`config.mk`:
```
export PLATFORM = asap7
export DESIGN_NAME = z80_int_ctrl
export DESIGN_NICKNAME = d
export VERILOG_FILES = /design/src/rtl/z80_int_ctrl_pkg.sv /design/src/rtl/z80_int_prio.sv /design/src/rtl/z80_int_ctrl.sv
export SDC_FILE = /design/constraint.sdc
export NUM_CORES = 1
export LEC_CHECK = 0
export BUFFER_PORTS_ARGS = -buffer_cell BUFx4_ASAP7_75t_R
export CORE_MARGIN = 2
export CORE_UTILIZATION = 26
export CORNER = WC
export DETAILED_ROUTE_END_ITERATION = 6
export MAX_ROUTING_LAYER = M5
export SLEW_MARGIN = 10
export SYNTH_ARGS = -nofsm -noshare
export SYNTH_HDL_FRONTEND = slang
export SYNTH_HIERARCHICAL = 1
export SYNTH_MINIMUM_KEEP_SIZE = 0
export SYNTH_SLANG_ARGS = --single-unit
```
`constraint.sdc`:
```
# times in ps, capacitances in fF
create_clock -name CLK -period 1090 [get_ports CLK]
set_clock_uncertainty 15 [all_clocks]
set_input_delay 218 -clock CLK [delete_from_list [all_inputs] [get_ports CLK]]
set_output_delay 218 -clock CLK [all_outputs]
set_load 5 [all_outputs]
```
`src/rtl/z80_int_ctrl_pkg.sv`:
```
// Shared constants and types for the Z80 interrupt controller.
//   - register offsets within the controller's 4-byte I/O window
//   - opcode bytes used by the RETI snoop
//   - state types for the acknowledge and RETI-snoop FSMs
//   - helper that builds the mode-2 vector byte
package z80_int_ctrl_pkg;

  localparam logic [1:0] REG_MASK  = 2'd0;
  localparam logic [1:0] REG_VBASE = 2'd1;
  localparam logic [1:0] REG_PEND  = 2'd2;
  localparam logic [1:0] REG_INSV  = 2'd3;

  localparam logic [7:0] OP_ED    = 8'hED;
  localparam logic [7:0] OP_RETI2 = 8'h4D;

  typedef enum logic {
    IDLE = 1'b0,
    ACK  = 1'b1
  } ack_state_t;

  typedef enum logic {
    S0   = 1'b0,
    S_ED = 1'b1
  } snoop_state_t;

  // Mode-2 vector: upper nibble from VBASE, source index in [3:1], bit 0 clear
  // so the CPU always lands on an even table entry.
  function automatic logic [7:0] ack_vector(input logic [3:0] vbase,
                                            input logic [2:0] idx);
    return {vbase, idx, 1'b0};
  endfunction

endpackage

```
`src/rtl/z80_int_prio.sv`:
```
// Fixed-priority resolver for the interrupt controller.
// Index 0 is highest priority. A request is eligible when its req and mask
// bits are set and its index is strictly below the lowest set in-service bit
// (no in-service bit means every index is eligible).
// Also used with mask=all-ones, insv=0 to find the lowest set bit of a vector.
// Ports:
//   i_req   [NUM_SRC] request vector (normally PEND)
//   i_mask  [NUM_SRC] enable vector
//   i_insv  [NUM_SRC] in-service vector, limits eligible indices
//   o_valid           some index is eligible
//   o_idx   [3]       lowest eligible index (0 when none)
module z80_int_prio #(
  parameter int NUM_SRC = 4
) (
  input  logic [NUM_SRC-1:0] i_req,
  input  logic [NUM_SRC-1:0] i_mask,
  input  logic [NUM_SRC-1:0] i_insv,
  output logic               o_valid,
  output logic [2:0]         o_idx
);

  logic               w_seen;
  logic [NUM_SRC-1:0] w_elig;

  always_comb begin
    w_seen = 1'b0;
    w_elig = '0;
    // w_seen turns on at the lowest in-service bit and stays on, blocking
    // that level and everything below it in priority.
    for (int i = 0; i < NUM_SRC; i++) begin
      w_seen    = w_seen | i_insv[i];
      w_elig[i] = i_req[i] & i_mask[i] & ~w_seen;
    end
    o_valid = |w_elig;
    o_idx   = 3'd0;
    for (int i = NUM_SRC - 1; i >= 0; i--) begin
      if (w_elig[i]) o_idx = 3'(i);
    end
  end

endmodule

```
`src/rtl/z80_int_ctrl.sv`:
```
// Z80 mode-2 interrupt controller, bus-responder side.
// Latches rising edges of peripheral requests into PEND, resolves the highest
// priority enabled request that outranks everything in service, drives nINT,
// answers the M1+IORQ acknowledge with a vector, and snoops ED 4D (RETI)
// opcode fetches to retire the lowest-index in-service level.
//
// Bus handshake: the CPU strobes are level signals sampled on every rising
// CLK. An I/O read drives D_out/D_oe on each edge that samples nRD low; an I/O
// write takes D_in once, on the first edge that samples nWR low. An
// acknowledge holds D_oe from the edge that first samples nM1=0 & nIORQ=0 up
// to the edge that samples nIORQ=1.
//
// Ports:
//   CLK, nRESET      clock, synchronous active-low reset
//   irq_in[NUM_SRC]  request lines, rising-edge triggered
//   A[8]             address low byte (register window IO_BASE..IO_BASE+3)
//   D_in[8]          bus data from CPU/memory
//   D_out[8], D_oe   bus data driven by this block and its enable
//   nM1, nMREQ, nIORQ, nRD, nWR   CPU control strobes
//   nINT             interrupt request to CPU, active low
module z80_int_ctrl
  import z80_int_ctrl_pkg::*;
#(
  parameter int         NUM_SRC   = 4,
  parameter logic [7:0] IO_BASE   = 8'h80,
  parameter logic [7:0] VEC_RESET = 8'h00
) (
  input  logic               CLK,
  input  logic               nRESET,
  input  logic [NUM_SRC-1:0] irq_in,
  input  logic [7:0]         A,
  input  logic [7:0]         D_in,
  output logic [7:0]         D_out,
  output logic               D_oe,
  input  logic               nM1,
  input  logic               nMREQ,
  input  logic               nIORQ,
  input  logic               nRD,
  input  logic               nWR,
  output logic               nINT
);

  // Register state
  logic [NUM_SRC-1:0] r_mask;
  logic [NUM_SRC-1:0] r_pend;
  logic [NUM_SRC-1:0] r_insv;
  logic [NUM_SRC-1:0] r_irq_prev;
  logic [3:0]         r_vbase;
  logic [7:0]         r_d_out;
  logic               r_d_oe;
  logic               r_nint;
  logic               r_wr_seen;
  logic               r_fetch_act;
  logic [7:0]         r_fetch_byte;
  ack_state_t         r_ack_state;
  snoop_state_t       r_snp_state;

  // Combinational
  ack_state_t         w_ack_next;
  snoop_state_t       w_snp_next;
  logic               w_ack_start;
  logic               w_ack_end;
  logic               w_reti;
  logic [7:0]         w_off;
  logic               w_io_sel;
  logic               w_io_rd;
  logic               w_io_wr;
  logic               w_fetch;
  logic               w_fetch_done;
  logic               w_ack_req;
  logic               w_win_valid;
  logic [2:0]         w_win_idx;
  logic               w_insv_valid;
  logic [2:0]         w_insv_idx;
  logic [NUM_SRC-1:0] w_rise;
  logic [NUM_SRC-1:0] w_pend_w1c;
  logic [NUM_SRC-1:0] w_ack_onehot;
  logic [NUM_SRC-1:0] w_reti_onehot;
  logic [NUM_SRC-1:0] w_pend_next;
  logic [NUM_SRC-1:0] w_insv_next;
  logic [7:0]         w_mask8;
  logic [7:0]         w_pend8;
  logic [7:0]         w_insv8;
  logic [7:0]         w_rd_data;

  // Bus decode. The subtraction makes the window test a single compare.
  assign w_off        = A - IO_BASE;
  assign w_io_sel     = !nIORQ && nM1 && (w_off < 8'd4);
  assign w_io_rd      = w_io_sel && !nRD;
  assign w_io_wr      = w_io_sel && !nWR && !r_wr_seen;
  assign w_fetch      = !nM1 && !nMREQ && !nRD;
  // The fetched byte is the last one sampled while the fetch was active;
  // it is consumed on the first edge after the fetch ends.
  assign w_fetch_done = r_fetch_act && !w_fetch;
  assign w_ack_req    = !nM1 && !nIORQ;

  // Winner: highest-priority enabled pending source outranking in-service.
  z80_int_prio #(.NUM_SRC(NUM_SRC)) u_win (
    .i_req   (r_pend),
    .i_mask  (r_mask),
    .i_insv  (r_insv),
    .o_valid (w_win_valid),
    .o_idx   (w_win_idx)
  );

  // Lowest set in-service bit, retired by RETI.
  z80_int_prio #(.NUM_SRC(NUM_SRC)) u_insv (
    .i_req   (r_insv),
    .i_mask  ({NUM_SRC{1'b1}}),
    .i_insv  ({NUM_SRC{1'b0}}),
    .o_valid (w_insv_valid),
    .o_idx   (w_insv_idx)
  );

  // Acknowledge FSM next state
  always_comb begin
    w_ack_next  = r_ack_state;
    w_ack_start = 1'b0;
    w_ack_end   = 1'b0;
    case (r_ack_state)
      IDLE: begin
        if (w_ack_req) begin
          w_ack_next  = ACK;
          w_ack_start = 1'b1;
        end
      end
      ACK: begin
        if (nIORQ) begin
          w_ack_next = IDLE;
          w_ack_end  = 1'b1;
        end
      end
      default: w_ack_next = IDLE;
    endcase
  end

  // RETI snoop FSM next state; ED ED 4D still counts because a repeated ED
  // keeps the FSM armed.
  always_comb begin
    w_snp_next = r_snp_state;
    w_reti     = 1'b0;
    if (w_fetch_done) begin
      case (r_snp_state)
        S0: begin
          if (r_fetch_byte == OP_ED) w_snp_next = S_ED;
        end
        S_ED: begin
          if (r_fetch_byte == OP_RETI2) begin
            w_snp_next = S0;
            w_reti     = 1'b1;
          end else if (r_fetch_byte == OP_ED) begin
            w_snp_next = S_ED;
          end else begin
            w_snp_next = S0;
          end
        end
        default: w_snp_next = S0;
      endcase
    end
  end

  // PEND / INSV update vectors. Rising edges are OR'd in last so a new
  // request beats a same-edge clear.
  always_comb begin
    w_rise        = irq_in & ~r_irq_prev;
    w_pend_w1c    = '0;
    w_ack_onehot  = '0;
    w_reti_onehot = '0;
    if (w_io_wr && (w_off[1:0] == REG_PEND)) w_pend_w1c = D_in[NUM_SRC-1:0];
    for (int i = 0; i < NUM_SRC; i++) begin
      w_ack_onehot[i]  = w_ack_start && w_win_valid && (w_win_idx == 3'(i));
      w_reti_onehot[i] = w_reti && w_insv_valid && (w_insv_idx == 3'(i));
    end
    w_pend_next = (r_pend & ~(w_pend_w1c | w_ack_onehot)) | w_rise;
    w_insv_next = (r_insv & ~w_reti_onehot) | w_ack_onehot;
  end

  // Register read mux; bits at or above NUM_SRC read as zero.
  always_comb begin
    w_mask8                = '0;
    w_pend8                = '0;
    w_insv8                = '0;
    w_mask8[NUM_SRC-1:0]   = r_mask;
    w_pend8[NUM_SRC-1:0]   = r_pend;
    w_insv8[NUM_SRC-1:0]   = r_insv;
    case (w_off[1:0])
      REG_MASK:  w_rd_data = w_mask8;
      REG_VBASE: w_rd_data = {r_vbase, 4'h0};
      REG_PEND:  w_rd_data = w_pend8;
      REG_INSV:  w_rd_data = w_insv8;
      default:   w_rd_data = 8'h00;
    endcase
  end

  always_ff @(posedge CLK) begin
    if (!nRESET) begin
      r_mask       <= '0;
      r_pend       <= '0;
      r_insv       <= '0;
      r_irq_prev   <= '0;
      r_vbase      <= VEC_RESET[7:4];
      r_d_out      <= 8'h00;
      r_d_oe       <= 1'b0;
      r_nint       <= 1'b1;
      r_wr_seen    <= 1'b0;
      r_fetch_act  <= 1'b0;
      r_fetch_byte <= 8'h00;
      r_ack_state  <= IDLE;
      r_snp_state  <= S0;
    end else begin
      r_ack_state <= w_ack_next;
      r_snp_state <= w_snp_next;
      r_irq_prev  <= irq_in;
      r_pend      <= w_pend_next;
      r_insv      <= w_insv_next;
      r_wr_seen   <= w_io_sel && !nWR;
      r_fetch_act <= w_fetch;
      if (w_fetch) r_fetch_byte <= D_in;

      if (w_io_wr) begin
        if (w_off[1:0] == REG_MASK)  r_mask  <= D_in[NUM_SRC-1:0];
        if (w_off[1:0] == REG_VBASE) r_vbase <= D_in[7:4];
      end

      // Data bus: acknowledge takes precedence; it cannot overlap an I/O
      // read because the two are separated by nM1.
      if (w_ack_start) begin
        r_d_out <= w_win_valid ? ack_vector(r_vbase, w_win_idx) : 8'hFF;
        r_d_oe  <= 1'b1;
      end else if ((r_ack_state == ACK) && !w_ack_end) begin
        r_d_oe  <= 1'b1;
      end else if (w_io_rd) begin
        r_d_out <= w_rd_data;
        r_d_oe  <= 1'b1;
      end else begin
        r_d_oe  <= 1'b0;
      end

      // nINT is held high for the whole acknowledge, including its first edge.
      r_nint <= !((r_ack_state == IDLE) && !w_ack_start && w_win_valid);
    end
  end

  assign D_out = r_d_out;
  assign D_oe  = r_d_oe;
  assign nINT  = r_nint;

endmodule

```
`asap7_excerpts/config.mk`:
```
# Excerpt of asap7/config.mk
# A value set with ?= is a default, which the design's own settings replace.
export DONT_USE_CELLS          = *x1p*_ASAP7* *xp*_ASAP7*
export DONT_USE_CELLS          += SDF* ICG*
export IO_PLACER_H             ?= M4
export IO_PLACER_V             ?= M5
export MIN_ROUTING_LAYER       ?= M2
export MIN_CLK_ROUTING_LAYER   ?= M4
export MAX_ROUTING_LAYER       ?= M7
```
`asap7_excerpts/tech.lef`:
```
# Excerpt of asap7/lef/asap7_tech_1x_201209.lef
LAYER M2
  TYPE ROUTING ;
  DIRECTION HORIZONTAL ;
  WIDTH 0.018 ;
  PITCH 0.045 0.036 ;
END M2
LAYER M3
  TYPE ROUTING ;
  DIRECTION VERTICAL ;
  PITCH 0.036 ;
  WIDTH 0.018 ;
END M3
LAYER M4
  TYPE ROUTING ;
  DIRECTION HORIZONTAL ;
  PITCH 0.048 ;
  WIDTH 0.024 ;
END M4
LAYER M5
  TYPE ROUTING ;
  DIRECTION VERTICAL ;
  PITCH 0.048 ;
  WIDTH 0.024 ;
END M5
LAYER M6
  TYPE ROUTING ;
  DIRECTION HORIZONTAL ;
  PITCH 0.064 ;
  WIDTH 0.032 ;
END M6
LAYER M7
  TYPE ROUTING ;
  DIRECTION VERTICAL ;
  PITCH 0.064 ;
  WIDTH 0.032 ;
  TYPE ROUTING ;
  DIRECTION VERTICAL ;
END M7
# Excerpt of asap7/lef/asap7sc7p5t_28_R_1x_220121a.lef
SITE asap7sc7p5t
  CLASS CORE ;
  SIZE 0.054 BY 0.270 ;
END asap7sc7p5t
```
`asap7_excerpts/setRC.tcl`:
```
# Excerpt of asap7/setRC.tcl
# kohm/um and fF/um, for estimates until the routed wires are extracted.
set_layer_rc -layer M2 -resistance 4.62311E-02 -capacitance 1.84542E-01
set_layer_rc -layer M3 -resistance 3.63251E-02 -capacitance 1.53955E-01
set_layer_rc -layer M4 -resistance 2.03083E-02 -capacitance 1.89434E-01
set_layer_rc -layer M5 -resistance 1.93005E-02 -capacitance 1.71593E-01
set_layer_rc -layer M6 -resistance 1.18619E-02 -capacitance 1.76146E-01
set_layer_rc -layer M7 -resistance 1.25311E-02 -capacitance 1.47030E-01
set_wire_rc -signal -resistance 3.23151E-02 -capacitance 1.73323E-01
set_wire_rc -clock -resistance 5.13971E-02 -capacitance 1.44549E-01
```
`asap7_excerpts/cells.lib`:
```
/* An excerpt, not the whole library; the values are those that the flow read. Cells: for some kinds
   of gate, the type with the most total area after synthesis (run 1). Some cells of the worst setup
   path after layout (run 1) are included. Delay tables are given for some arcs of that path, cut to
   the rows and columns near its slews and loads. Where several tables fit an arc's edges, the
   slowest sets its delay; tables that set no delay on this path are left out. Units and nominal
   conditions, the same in each file, are given once. Other cells, attributes and tables are
   omitted. */
/* asap7/lib/NLDM/asap7sc7p5t_AO_RVT_SS_nldm_211120.lib.gz */
library (asap7sc7p5t_AO_RVT_SS_nldm_211120) {
  delay_model : table_lookup;
  capacitive_load_unit (1,ff);
  leakage_power_unit : "1pW";
  time_unit : "1ps";
  voltage_unit : "1V";
  nom_temperature : 100;
  nom_voltage : 0.63;
  operating_conditions (PVT_0P63V_100C) {
    process : 1;
    temperature : 100;
    voltage : 0.63;
  }
  lu_table_template (delay_template_7x7_x1) {
    variable_1 : input_net_transition;
    variable_2 : total_output_net_capacitance;
  }
  cell (AO22x1_ASAP7_75t_R) {
    area : 0.13122;
    pin (Y) {
      direction : output;
      function : "(A1 * A2) + (B1 * B2)";
      timing () {
        related_pin : "A2";
        timing_sense : positive_unate;
        timing_type : combinational;
        when : "(A1 * !B1 * B2)";
        cell_rise (delay_template_7x7_x1) {
          index_1 ("10, 20, 40");
          index_2 ("0.72, 1.44, 2.88");
          values ( \
            "32.487, 38.2541, 48.3358", \
            "35.8307, 41.5199, 51.5977", \
            "42.3269, 48.0296, 58.098" \
          );
        }
      }
    }
    pin (A1) {
      direction : input;
      capacitance : 0.347415;
    }
    pin (A2) {
      direction : input;
      capacitance : 0.380679;
    }
    pin (B1) {
      direction : input;
      capacitance : 0.36981;
    }
    pin (B2) {
      direction : input;
      capacitance : 0.395381;
    }
  }
}
/* asap7/lib/NLDM/asap7sc7p5t_INVBUF_RVT_SS_nldm_220122.lib.gz */
library (asap7sc7p5t_INVBUF_RVT_SS_nldm_211120) {
  lu_table_template (delay_template_7x7_x1) {
    variable_1 : input_net_transition;
    variable_2 : total_output_net_capacitance;
  }
  cell (BUFx2_ASAP7_75t_R) {
    area : 0.0729;
    leakage_power () {
      value : 1885.9;
    }
    pin (Y) {
      direction : output;
      function : "A";
    }
    pin (A) {
      direction : input;
      capacitance : 0.5065;
    }
  }
  cell (INVx1_ASAP7_75t_R) {
    area : 0.04374;
    leakage_power () {
      value : 707.158;
    }
    pin (Y) {
      direction : output;
      function : "!A";
      timing () {
        related_pin : "A";
        timing_sense : negative_unate;
        timing_type : combinational;
        cell_rise (delay_template_7x7_x1) {
          index_1 ("10, 20, 40");
          index_2 ("2.88, 5.76, 11.52");
          values ( \
            "25.6911, 44.1006, 80.8881", \
            "29.3156, 47.7034, 84.4857", \
            "36.9058, 55.3468, 92.0173" \
          );
        }
      }
    }
    pin (A) {
      direction : input;
      capacitance : 0.578766;
    }
  }
}
/* asap7/lib/NLDM/asap7sc7p5t_OA_RVT_SS_nldm_211120.lib.gz */
library (asap7sc7p5t_OA_RVT_SS_nldm_211120) {
  lu_table_template (delay_template_7x7_x1) {
    variable_1 : input_net_transition;
    variable_2 : total_output_net_capacitance;
  }
  cell (OA211x2_ASAP7_75t_R) {
    area : 0.11664;
    leakage_power () {
      value : 2244.72;
    }
    pin (Y) {
      direction : output;
      function : "(A1 * B * C) + (A2 * B * C)";
      timing () {
        related_pin : "B";
        timing_sense : positive_unate;
        timing_type : combinational;
        when : "(A1 * A2 * C)";
        cell_fall (delay_template_7x7_x1) {
          index_1 ("20, 40, 80");
          index_2 ("1.44, 2.88");
          values ( \
            "57.5715, 63.7942", \
            "64.5959, 70.8144", \
            "79.7972, 85.8514" \
          );
        }
      }
    }
    pin (A1) {
      direction : input;
      capacitance : 0.452518;
    }
    pin (A2) {
      direction : input;
      capacitance : 0.481403;
    }
    pin (B) {
      direction : input;
      capacitance : 0.364942;
    }
    pin (C) {
      direction : input;
      capacitance : 0.375156;
    }
  }
}
/* asap7/lib/NLDM/asap7sc7p5t_SEQ_RVT_SS_nldm_220123.lib */
library (asap7sc7p5t_SEQ_RVT_SS_nldm_220123) {
  lu_table_template (delay_template_7x7) {
    variable_1 : input_net_transition;
    variable_2 : total_output_net_capacitance;
  }
  cell (DFFHQNx1_ASAP7_75t_R) {
    area : 0.2916;
    leakage_power () {
      value : 3148.24;
    }
    pin (QN) {
      direction : output;
      function : "IQN";
      timing () {
        related_pin : "CLK";
        timing_sense : non_unate;
        timing_type : rising_edge;
        cell_fall (delay_template_7x7) {
          index_1 ("20, 40");
          index_2 ("0.72, 1.44");
          values ( \
            "74.375, 82.6789", \
            "81.2066, 89.5065" \
          );
        }
      }
    }
    pin (CLK) {
      direction : input;
      capacitance : 0.446638;
    }
    pin (D) {
      direction : input;
      capacitance : 0.524726;
    }
    ff (IQN,IQNN) {
      clocked_on : "CLK";
      next_state : "!D";
    }
  }
}
/* asap7/lib/NLDM/asap7sc7p5t_SIMPLE_RVT_SS_nldm_211120.lib.gz */
library (asap7sc7p5t_SIMPLE_RVT_SS_nldm_211120) {
  lu_table_template (delay_template_7x7_x1) {
    variable_1 : input_net_transition;
    variable_2 : total_output_net_capacitance;
  }
  cell (NAND2x1_ASAP7_75t_R) {
    area : 0.08748;
    pin (Y) {
      direction : output;
      function : "(!A) + (!B)";
      timing () {
        related_pin : "A";
        timing_sense : negative_unate;
        timing_type : combinational;
        cell_fall (delay_template_7x7_x1) {
          index_1 ("80, 160");
          index_2 ("1.44, 2.88");
          values ( \
            "28.7459, 37.6811", \
            "36.6375, 48.7152" \
          );
        }
      }
    }
    pin (A) {
      direction : input;
      capacitance : 0.924899;
    }
    pin (B) {
      direction : input;
      capacitance : 0.924444;
    }
  }
  cell (OR3x1_ASAP7_75t_R) {
    area : 0.08748;
    pin (Y) {
      direction : output;
      function : "(A) + (B) + (C)";
      timing () {
        related_pin : "C";
        timing_sense : positive_unate;
        timing_type : combinational;
        cell_fall (delay_template_7x7_x1) {
          index_1 ("20, 40");
          index_2 ("2.88, 5.76");
          values ( \
            "60.8392, 76.32", \
            "64.4735, 79.9924" \
          );
        }
      }
    }
    pin (A) {
      direction : input;
      capacitance : 0.549179;
    }
    pin (B) {
      direction : input;
      capacitance : 0.510903;
    }
    pin (C) {
      direction : input;
      capacitance : 0.511424;
    }
  }
  cell (OR4x2_ASAP7_75t_R) {
    area : 0.11664;
    pin (Y) {
      direction : output;
      function : "(A) + (B) + (C) + (D)";
      timing () {
        related_pin : "D";
        timing_sense : positive_unate;
        timing_type : combinational;
        cell_fall (delay_template_7x7_x1) {
          index_1 ("5, 10, 20");
          index_2 ("1.44, 2.88");
          values ( \
            "70.5259, 77.8506", \
            "71.624, 78.9648", \
            "73.4772, 80.8113" \
          );
        }
      }
    }
    pin (A) {
      direction : input;
      capacitance : 0.552405;
    }
    pin (B) {
      direction : input;
      capacitance : 0.507768;
    }
    pin (C) {
      direction : input;
      capacitance : 0.505396;
    }
    pin (D) {
      direction : input;
      capacitance : 0.523285;
    }
  }
}
```
Use of the excerpt's cells after synthesis (run 1) --
Cells by type:
- DFFHQNx1 | number 42, area 12.247 µm²
- OA211x2 | number 25, area 2.916 µm²
- INVx1 | number 61, area 2.668 µm²
- BUFx2 | number 32, area 2.333 µm²
- NAND2x1 | number 25, area 2.187 µm²
- OR3x1 | number 16, area 1.400 µm²
- AO22x1 | number 2, area 0.262 µm²
- OR4x2 | number 2, area 0.233 µm²
- types not in the excerpt (20) | number 101, area 10.250 µm²
- total | number 306, area 34.496 µm²

Worst setup path after layout (run 1), arc by arc --
With extracted wires. A load is pins plus wire; the timer also models wire resistance, so a delay can differ from the table's value at that load.
Launch: path type reg2reg, clock arrival at the launching flip-flop 81.1 ps
Arc by arc:
- DFFHQNx1 | timing arc CLK->QN, transitions rise->fall, wire delay to the input 0.0 ps, input transition 37.2 ps, fanout 1, output load 0.88 fF, arc delay 82.1 ps, output arrival 163.2 ps
- INVx1 | timing arc A->Y, transitions fall->rise, wire delay to the input 0.1 ps, input transition 32.1 ps, fanout 8, output load 7.68 fF, arc delay 63.7 ps, output arrival 226.9 ps
- NAND2x1 | timing arc A->Y, transitions rise->fall, wire delay to the input 0.7 ps, input transition 119.1 ps, fanout 3, output load 2.55 fF, arc delay 40.6 ps, output arrival 268.3 ps
- OAI21x1 | timing arc A2->Y, transitions fall->rise, wire delay to the input 0.2 ps, input transition 44.4 ps, fanout 1, output load 0.44 fF, arc delay 21.5 ps, output arrival 289.9 ps
- AO22x1 | timing arc A2->Y, transitions rise->rise, wire delay to the input 0.0 ps, input transition 24.6 ps, fanout 1, output load 0.89 fF, arc delay 38.7 ps, output arrival 328.7 ps
- INVx1 | timing arc A->Y, transitions rise->fall, wire delay to the input 0.1 ps, input transition 22.0 ps, fanout 1, output load 0.64 fF, arc delay 13.3 ps, output arrival 342.1 ps
- OR4x2 | timing arc D->Y, transitions fall->fall, wire delay to the input 0.1 ps, input transition 12.5 ps, fanout 1, output load 0.63 fF, arc delay 67.9 ps, output arrival 410.1 ps
- OR3x1 | timing arc C->Y, transitions fall->fall, wire delay to the input 0.1 ps, input transition 23.0 ps, fanout 4, output load 3.29 fF, arc delay 63.4 ps, output arrival 473.5 ps
- OR5x1 | timing arc D->Y, transitions fall->fall, wire delay to the input 0.4 ps, input transition 45.2 ps, fanout 1, output load 0.41 fF, arc delay 73.6 ps, output arrival 547.5 ps
- OA211x2 | timing arc B->Y, transitions fall->fall, wire delay to the input 0.0 ps, input transition 22.3 ps, fanout 1, output load 0.62 fF, arc delay 54.8 ps, output arrival 602.4 ps
At the end point: arrival time 602.4 ps, data required time 1157.0 ps, path slack 554.6 ps

==> results of run 1 <==
final cells by class:
class                   instances  area [um2]
repair buffers                 37        3.75
clock buffers                   7        1.02
tie cells                      18       0.787
clock inverters                 1      0.0729
fillers                       627        90.2
multi-input cells             164        16.6
inverters                      61        2.67
flip-flops and latches         42        12.2
well taps                      84        2.45
worst max-delay path by stage:
| stage | from | end | cells after the start | slack [ps] |
|---|---|---|---|---|
| floorplan | nM1 | r_vbase[0] | 7 | 552 |
| global placement | nM1 | r_vbase[3] | 6 | 524 |
| detailed placement | nM1 | r_vbase[2] | 6 | 518 |
| CTS | r_insv[1] | r_insv[3] | 9 | 553 |
| global route | r_insv[1] | r_insv[3] | 9 | 536 |
| finish | r_insv[1] | r_insv[3] | 9 | 555 |
per-layer routing:
layer  track usage (%)  up-vias  share of wire, %
M1                   -     1037                 -
M2                7.72     1289                42
M3                6.36       92                45
M4                1.41       31               6.6
M5                1.79        0               6.2
M6                   -        0                 0
M7                   -        -                 0
worst reg2reg max path: stages, from the launching register on:
cell,delay (ps)
DFFHQNx1,82
INVx1,64
NAND2x1,41
OAI21x1,22
AO22x1,39
INVx1,13
OR4x2,68
OR3x1,63
OR5x1,74
OA211x2,55
synthesized netlist by cell type (all sizes together):
master	instances	area, um2
AND2	6	0.525
AND3	10	0.875
AND4	5	0.539
AND5	2	0.233
AO21	15	1.31
AO22	2	0.262
AO221	3	0.437
AO32	7	0.816
AOI21	2	0.233
BUF	35	2.77
DFFHQN	42	12.2
INV	61	2.67
NAND2	25	2.19
NOR2	13	1.25
OA21	6	0.612
OA211	25	2.92
OA31	1	0.219
OAI21	7	0.816
OR2	6	0.525
OR3	16	1.40
OR4	5	0.539
OR5	8	0.933
TIEHI	1	0.0437
TIELO	3	0.131
logic make-up after synthesis:
group	Yosys count	share of synthesized area, %
buf+inv	96	15.8
flops	42	35.5
compound gates	68	22.1
simple gates	96	26.1
other cells	4	0.507
report_power, final:
group	internal (mW)	total (mW)	switching, mW	leakage, nW
clock	0.0147	0.0267	0.0119	20.2
combinational	0.00471	0.0101	0.00501	354
sequential	0.0371	0.0377	0.000500	112
registers in the layout, summed over array words and instances (netlist names):
name          count
D_out             8
r_fetch_byte      8
r_insv            4
r_irq_prev        4
r_mask            4
r_pend            4
r_vbase           4
D_oe              1
nINT              1
r_ack_state       1
r_fetch_act       1
r_snp_state       1
r_wr_seen         1
==> impl_metrics.tcl, run 1 <==
set metrics [dict create \
    finalSetupViolCount 0 \
    hold_viol 0 \
    clock_latency_ps 81 \
    grt_max_degree 44 \
    critPathLaunchType "register" \
    worstMarginPinSlew_ps 147 \
    ys_seq_area_share_pct 35.5 \
    wl_m3_um 313 \
    hold_end "r_pend[2]" \
    post-route-drc-count 0 \
    drt-m2-wl_um 293 \
    yosysWarnings 34 \
    cap_violations 0 \
    critPathSlowestCell "DFFHQNx1" \
    synthCells 306 \
    ant_nets 0 \
    final-max-slew-violation-count 0 \
    drive_gt1_share_pct 28.8 \
    p_leak_nw 485 \
    utilization_pct 30.5 \
    htree_levels 2 \
    crit_chain "INVx1 > NAND2x1 > OAI21x1 > AO22x1 > INVx1 > OR4x2 > OR3x1 > OR5x1 > OA211x2" \
    routed_wl_um 696 \
    cp-end-kind "register" \
    grtUsageTotal_pct 4.58 \
    hold_depth 1 \
    hold_class "reg2reg" \
    clockRootBuffer "BUFx4" \
    crit_buf_inv 2 \
    whs_ps 69.9 \
    ir_drop_mv 0.578 \
    die_h_um 15.5 \
    area_delta_synth_final_pct 14.9 \
    cts_resized 0 \
    place_congestion 0.610 \
    dpl-instance-area_um2 38.5 \
    stdcell_count 414 \
    cts_setup_buffers 0 \
    cts_tree "done" \
    dp_cells 406 \
    wl_per_cell_um 1.68 \
    ys_ff_latch 42 \
    die_x_um 15.5 \
    drt_iter0_drc 47 \
    ctsHoldBuffers 0 \
    rows 42 \
    start_util_pct 26.6 \
    status "complete, no violations" \
    stdcell_area_um2 39.6 \
    worstPathMaxFanout 8 \
    dr.pass1.iters 4 \
    slew_headroom_pct 54.0 \
    power_density_nw_per_um2 1880 \
    required_ps 1157 \
    hp-start "r_irq_prev[2]" \
    p_total_mw 0.0744 \
    cts_buffer_depth 2 \
    path_clk_slew_ps 37 \
    r2r_setup_slack_ps 555 \
    cts_made_buffers 5 \
    grt_pass1_vias 2320 \
    path_class "reg2reg" \
    layout_commonest_cell "INVx1" \
    cts_num_sinks 42 \
    cpPeakStageDelay_ps 82 \
    worstReg2RegEnd "r_insv[3]" \
    final_cell_mix "INVx1 (61), DFFHQNx1 (42), BUFx4 (41)" \
    hpwl_um 562 \
    dr_wl_m4_um 46 \
    core_um2 130 \
    fin_setup_tns_ps 0 \
    crit_family "simple AND/OR/NAND/NOR gates" \
    die_area_um2 241 \
    reg2reg_depth 9 \
    viasPerCell 5.92 \
    setup_slack_ps 555 \
    synth_area_um2 34.5 \
    insertedDiodeCount 0 \
    cp.arrival_ps 602 \
    grt_overflow 0 \
    dp_slack_ps 518 \
    grt_first_pass_wirelength_um 1100 \
    vias 2449 \
    fin_crit_sh_pct 49.1 \
    post-route-min-period_ps 535 \
    synthDistinctLibCells 28 \
    rr_startpoint "r_insv[1]" \
    rsz0062_at_grt "no" \
    ios 37 \
    cpMostUsedCell "INVx1" \
    syn_avg_cell_area_um2 0.113 \
    portBuffers 36 \
    fmax_ghz 1.87 \
    nets 356 \
]
Power figures use the tool's default switching activity.
==> inputs of run 2 (changes only) <==
==> constraint.sdc (replaced) <==
# times in ps, capacitances in fF
create_clock -name CLK -period 545 [get_ports CLK]
set_clock_uncertainty 15 [all_clocks]
set_input_delay 109 -clock CLK [delete_from_list [all_inputs] [get_ports CLK]]
set_output_delay 109 -clock CLK [all_outputs]
set_load 5 [all_outputs]
==> run 2 against run 1 <==
Global-route usage is 0.078 points higher. Non-clock buffer count is 4 higher. Register-to-register slack worse by 510 ps. Worst setup slack worse by 510 ps. Sequential share of layout area is 0.079 points lower. Critical path type unchanged.
==> impl_metrics.tcl, run 2 (synthesized netlist as in run 1, its figures left out) <==
set metrics [dict create \
    layout_commonest_cell "INVx1" \
    rsz0062_at_grt "no" \
    post-route-min-period_ps 504 \
    worstPathMaxFanout 7 \
    cap_violations 0 \
    worstReg2RegEnd "r_pend[2]" \
    clock_latency_ps 84 \
    cts_made_buffers 5 \
    grt_max_degree 44 \
    required_ps 611 \
    fin_setup_tns_ps 0 \
    drive_gt1_share_pct 29.6 \
    grt_first_pass_wirelength_um 1120 \
    setup.worst_path.start "r_insv[1]" \
    hold_class "in2reg" \
    place_congestion 0.595 \
    rr_startpoint "r_insv[1]" \
    cp-end-kind "register" \
    crit_path_end "r_pend[2]" \
    status "complete, no violations" \
    r2r_setup_slack_ps 41 \
    cts_resized 0 \
    crit_family "simple AND/OR/NAND/NOR gates" \
    ant_nets 0 \
    critPathSlowestCell "OR5x1" \
    cpMostUsedCell "INVx1" \
    whs_ps 50.9 \
    slew_headroom_pct 64.3 \
    power_density_nw_per_um2 3550 \
    path_clk_slew_ps 41 \
    grt_overflow 0 \
    wl_m3_um 299 \
    final-max-slew-violation-count 0 \
    dpl-instance-area_um2 38.8 \
    fmax_ghz 1.98 \
    cts_setup_buffers 0 \
    nets 360 \
    crit_buf_inv 3 \
    routed.top_layer "M5" \
    cp.arrival_ps 570 \
    stdcell_area_um2 39.7 \
    worstMarginPinSlew_ps 114 \
    dr.pass1.iters 3 \
    cts_buffer_depth 2 \
    path_class "reg2reg" \
    n_fill_cell 626 \
    post-route-drc-count 0 \
    die_area_um2 241 \
    core_um2 130 \
    ir_drop_mv 1.06 \
    die_x_um 15.5 \
    die_h_um 15.5 \
    cts_num_sinks 42 \
    routed_wl_um 709 \
    viasPerCell 6.05 \
    dr_wl_m4_um 62 \
    ios 37 \
    multi_input_area_um2 16.6 \
    hold_viol 0 \
    reg2reg_depth 9 \
    cpPeakStageDelay_ps 93 \
    drt-m2-wl_um 300 \
    crit_chain "INVx1 > OR3x1 > INVx1 > AO22x1 > INVx1 > OR5x1 > OR3x1 > AND3x1 > AO32x1" \
    critPathLaunchType "register" \
    grtUsageTotal_pct 4.66 \
    start_util_pct 26.6 \
    area_delta_synth_final_pct 15.2 \
    rows 42 \
    final_cell_mix "INVx1 (61), DFFHQNx1 (42), BUFx4 (41)" \
    finalSetupViolCount 0 \
    drt_iter0_drc 78 \
    seqCellArea_um2 12.2 \
    wl_per_cell_um 1.70 \
    portBuffers 36 \
    p_leak_nw 488 \
    clockRootBuffer "BUFx4" \
    htree_levels 2 \
    vias 2529 \
    fin_crit_sh_pct 92.5 \
    hpwl_um 568 \
    cp_num_cells 9 \
    cts_tree "done" \
    grt_pass1_vias 2360 \
    insertedDiodeCount 0 \
    ctsHoldBuffers 0 \
]
[run 2: worst min-delay path by stage]
stage	depth (start not counted)	to	from
2_1_floorplan	2	D_out[4]	D_out[4]
3_3_place_gp	1	r_pend[2]	r_irq_prev[2]
3_5_place_dp	1	r_pend[2]	r_irq_prev[2]
4_1_cts	2	r_irq_prev[3]	irq_in[3]
5_1_grt	2	r_irq_prev[1]	irq_in[1]
6_report	2	r_irq_prev[1]	irq_in[1]
[run 2: per-stage QoR]
stage / std cells / utilization, % / power [mW] / worst slack [ps]
6_report: 418 / 30.6 / 0.141 / 40.7
3_5_place_dp: 410 / 29.9 / 0.0981 / 48.2
5_1_grt: 418 / 30.6 / 0.145 / 27.8
3_3_place_gp: 410 / 29.9 / 0.0980 / 53.7
4_1_cts: 418 / 30.6 / 0.142 / 40.3
2_1_floorplan: 320 / - / 0.0925 / 14.4
[run 2: cell type report]
cell class / instances / area share [%]
Tap cell: 84 / 6.17
Clock inverter: 2 / 0.477
Multi-Input combinational cell: 164 / 41.9
Tie cell: 18 / 1.98
Timing Repair Buffer: 41 / 10.2
Inverter: 61 / 6.72
Sequential cell: 42 / 30.8
Clock buffer: 6 / 1.80
[run 2: metal layers]
metal,track usage (%),up-vias
M3,6.20,127
M4,1.44,33
M6,-,0
M1,-,1045
M7,-,-
M5,1.81,0
M2,8.18,1324
[run 2: worst register-to-register path, stage delays in order, from the launching register on]
cell	delay (ps)
DFFHQNx1	80
INVx1	40
OR3x1	55
INVx1	13
AO22x1	45
INVx1	24
OR5x1	93
OR3x1	62
AND3x1	30
AO32x1	44
[run 2: report_power, final]
group / total (mW) / switching, mW / leakage, nW / internal [mW]
sequential: 0.0752 / 0.00101 / 112 / 0.0741
combinational: 0.0200 / 0.0101 / 361 / 0.00949
clock: 0.0458 / 0.0251 / 15.7 / 0.0208
==> inputs of run 3 (changes only) <==
--- a/config.mk
+++ b/config.mk
@@ -7,10 +7,11 @@
 export LEC_CHECK = 0
 export BUFFER_PORTS_ARGS = -buffer_cell BUFx4_ASAP7_75t_R
 export CORE_MARGIN = 2
-export CORE_UTILIZATION = 26
+export CORE_UTILIZATION = 40
 export CORNER = WC
 export DETAILED_ROUTE_END_ITERATION = 6
 export MAX_ROUTING_LAYER = M5
+export SETUP_SLACK_MARGIN = 50.0
 export SLEW_MARGIN = 10
 export SYNTH_ARGS = -nofsm -noshare
 export SYNTH_HDL_FRONTEND = slang
==> run 3 against run 2 <==
Via count decreased by 1.1%. Wire length shrank 4.1%. Critical path depth shrank 1. Cell count down 2.4%. Worst hold slack lost 5.9 ps. Maximum frequency is 5.0% higher. First-iteration DRC count increased by 2.6%. Combinational power about the same. Largest power group unchanged.
==> impl_metrics.tcl, run 3 (synthesized netlist as in run 1, its figures left out) <==
set metrics [dict create \
    status "complete, no violations" \
    portBuffers 36 \
    path_class "reg2reg" \
    finalSetupViolCount 0 \
    rsz0062_at_grt "no" \
    die_x_um 13.3 \
    worstPathMaxFanout 6 \
    clock_latency_ps 83 \
    layout_commonest_cell "INVx1" \
    stdcell_count 408 \
    area_delta_synth_final_pct 15.5 \
    cp.arrival_ps 547 \
    critPathLaunchType "register" \
    final-max-slew-violation-count 0 \
    wl_per_cell_um 1.67 \
    reg2reg_depth 8 \
    place_congestion 0.619 \
    dp_slack_ps 57.2 \
    rows 33 \
    hpwl_um 542 \
    htree_levels 2 \
    start_util_pct 41.9 \
    die_h_um 13.3 \
    grt_overflow 0 \
    grt_first_pass_wirelength_um 1060 \
    ios 37 \
    fin_crit_sh_pct 88.2 \
    fmax_ghz 2.08 \
    drt_iter0_drc 80 \
    required_ps 612 \
    grt_max_degree 25 \
    cts_buffer_depth 2 \
    cp-end-kind "register" \
    dr.pass1.iters 4 \
    cts_made_buffers 5 \
    path_clk_slew_ps 62 \
    critPathSlowestCell "DFFHQNx1" \
    insertedDiodeCount 0 \
    setup_slack_ps 64.5 \
    dp_cells 390 \
    post-route-drc-count 0 \
    post-route-min-period_ps 480 \
    r2r_setup_slack_ps 65 \
    power_density_nw_per_um2 3390 \
    hold_class "in2reg" \
    drive_gt1_share_pct 33.0 \
    hold_depth 2 \
    die_area_um2 177 \
    ctsHoldBuffers 0 \
    clockRootBuffer "BUFx2" \
    slew_headroom_pct 65.7 \
    p_leak_nw 508 \
    nets 368 \
    grtUsageTotal_pct 5.96 \
    ir_drop_mv 0.988 \
    crit_chain "INVx1 > AO32x1 > AO22x2 > INVx1 > OR5x1 > NOR2x1 > OR5x1 > OA211x2" \
    fin_setup_tns_ps 0 \
    vias 2502 \
    cts_tree "done" \
    viasPerCell 6.13 \
    final_cell_mix "INVx1 (57), DFFHQNx1 (42), BUFx4 (36)" \
    core_um2 82.3 \
    hold_viol 0 \
    cts_num_sinks 42 \
    ant_nets 0 \
    whs_ps 45.0 \
    cap_violations 0 \
    routed_wl_um 680 \
    cpPeakStageDelay_ps 103 \
    grt_pass1_vias 2315 \
    worstMarginPinSlew_ps 110 \
]
## run 3: final timing paths
check                      from       endpoint
hold reg to reg   r_irq_prev[2]      r_pend[2]
setup / recovery      r_mask[3]      r_insv[3]
hold / removal        irq_in[2]  r_irq_prev[2]
setup reg to reg      r_mask[3]      r_insv[3]
## run 3: repair_timing
action	4_1_cts	5_1_grt
endpoints found under the setup margin	1	6
pin swaps	0	4
setup buffers	4	6
gates resized for setup	0	2
endpoints found under the hold margin	0	0
## run 3: power by group
part           total (mW)  switching (mW)  internal (mW)
sequential         0.0751        0.000996         0.0740
clock              0.0400          0.0242         0.0158
combinational      0.0200          0.0101        0.00956
total               0.135          0.0353         0.0994
## run 3: layout make-up
| cell class | instances | area [um2] |
|---|---|---|
| inverters | 61 | 2.74 |
| tie cells | 18 | 0.787 |
| clock inverters | 1 | 0.102 |
| fillers | 475 | 42.4 |
| clock buffers | 7 | 0.642 |
| well taps | 66 | 1.92 |
| multi-input cells | 164 | 16.7 |
| repair buffers | 49 | 4.69 |
| flip-flops and latches | 42 | 12.2 |
## run 3: stage by stage
stage | utilization (%) | instance area (um2) | total power [mW]
2_1_floorplan | - | 35.2 | 0.0926
3_3_place_gp | 46.5 | 38.3 | 0.0981
3_5_place_dp | 46.5 | 38.3 | 0.0981
4_1_cts | 47.9 | 39.4 | 0.136
5_1_grt | 48.4 | 39.8 | 0.139
6_report | 48.4 | 39.8 | 0.135
## run 3: layer usage
metal	share of wire (%)	track usage, %	routed length (um)
M5	5.7	2.00	39
M6	0	-	0
M2	41	10.3	277
M7	0	-	0
M3	43	7.88	289
M4	11	2.39	72
## run 3: critical path, delay by kind of cell, from the launching register on
kind	cells	cell delay, ps
AND/OR/NAND/NOR	3	158
AO/OA/AOI/OAI	3	158
flip-flops	1	103
buffers and inverters	2	45
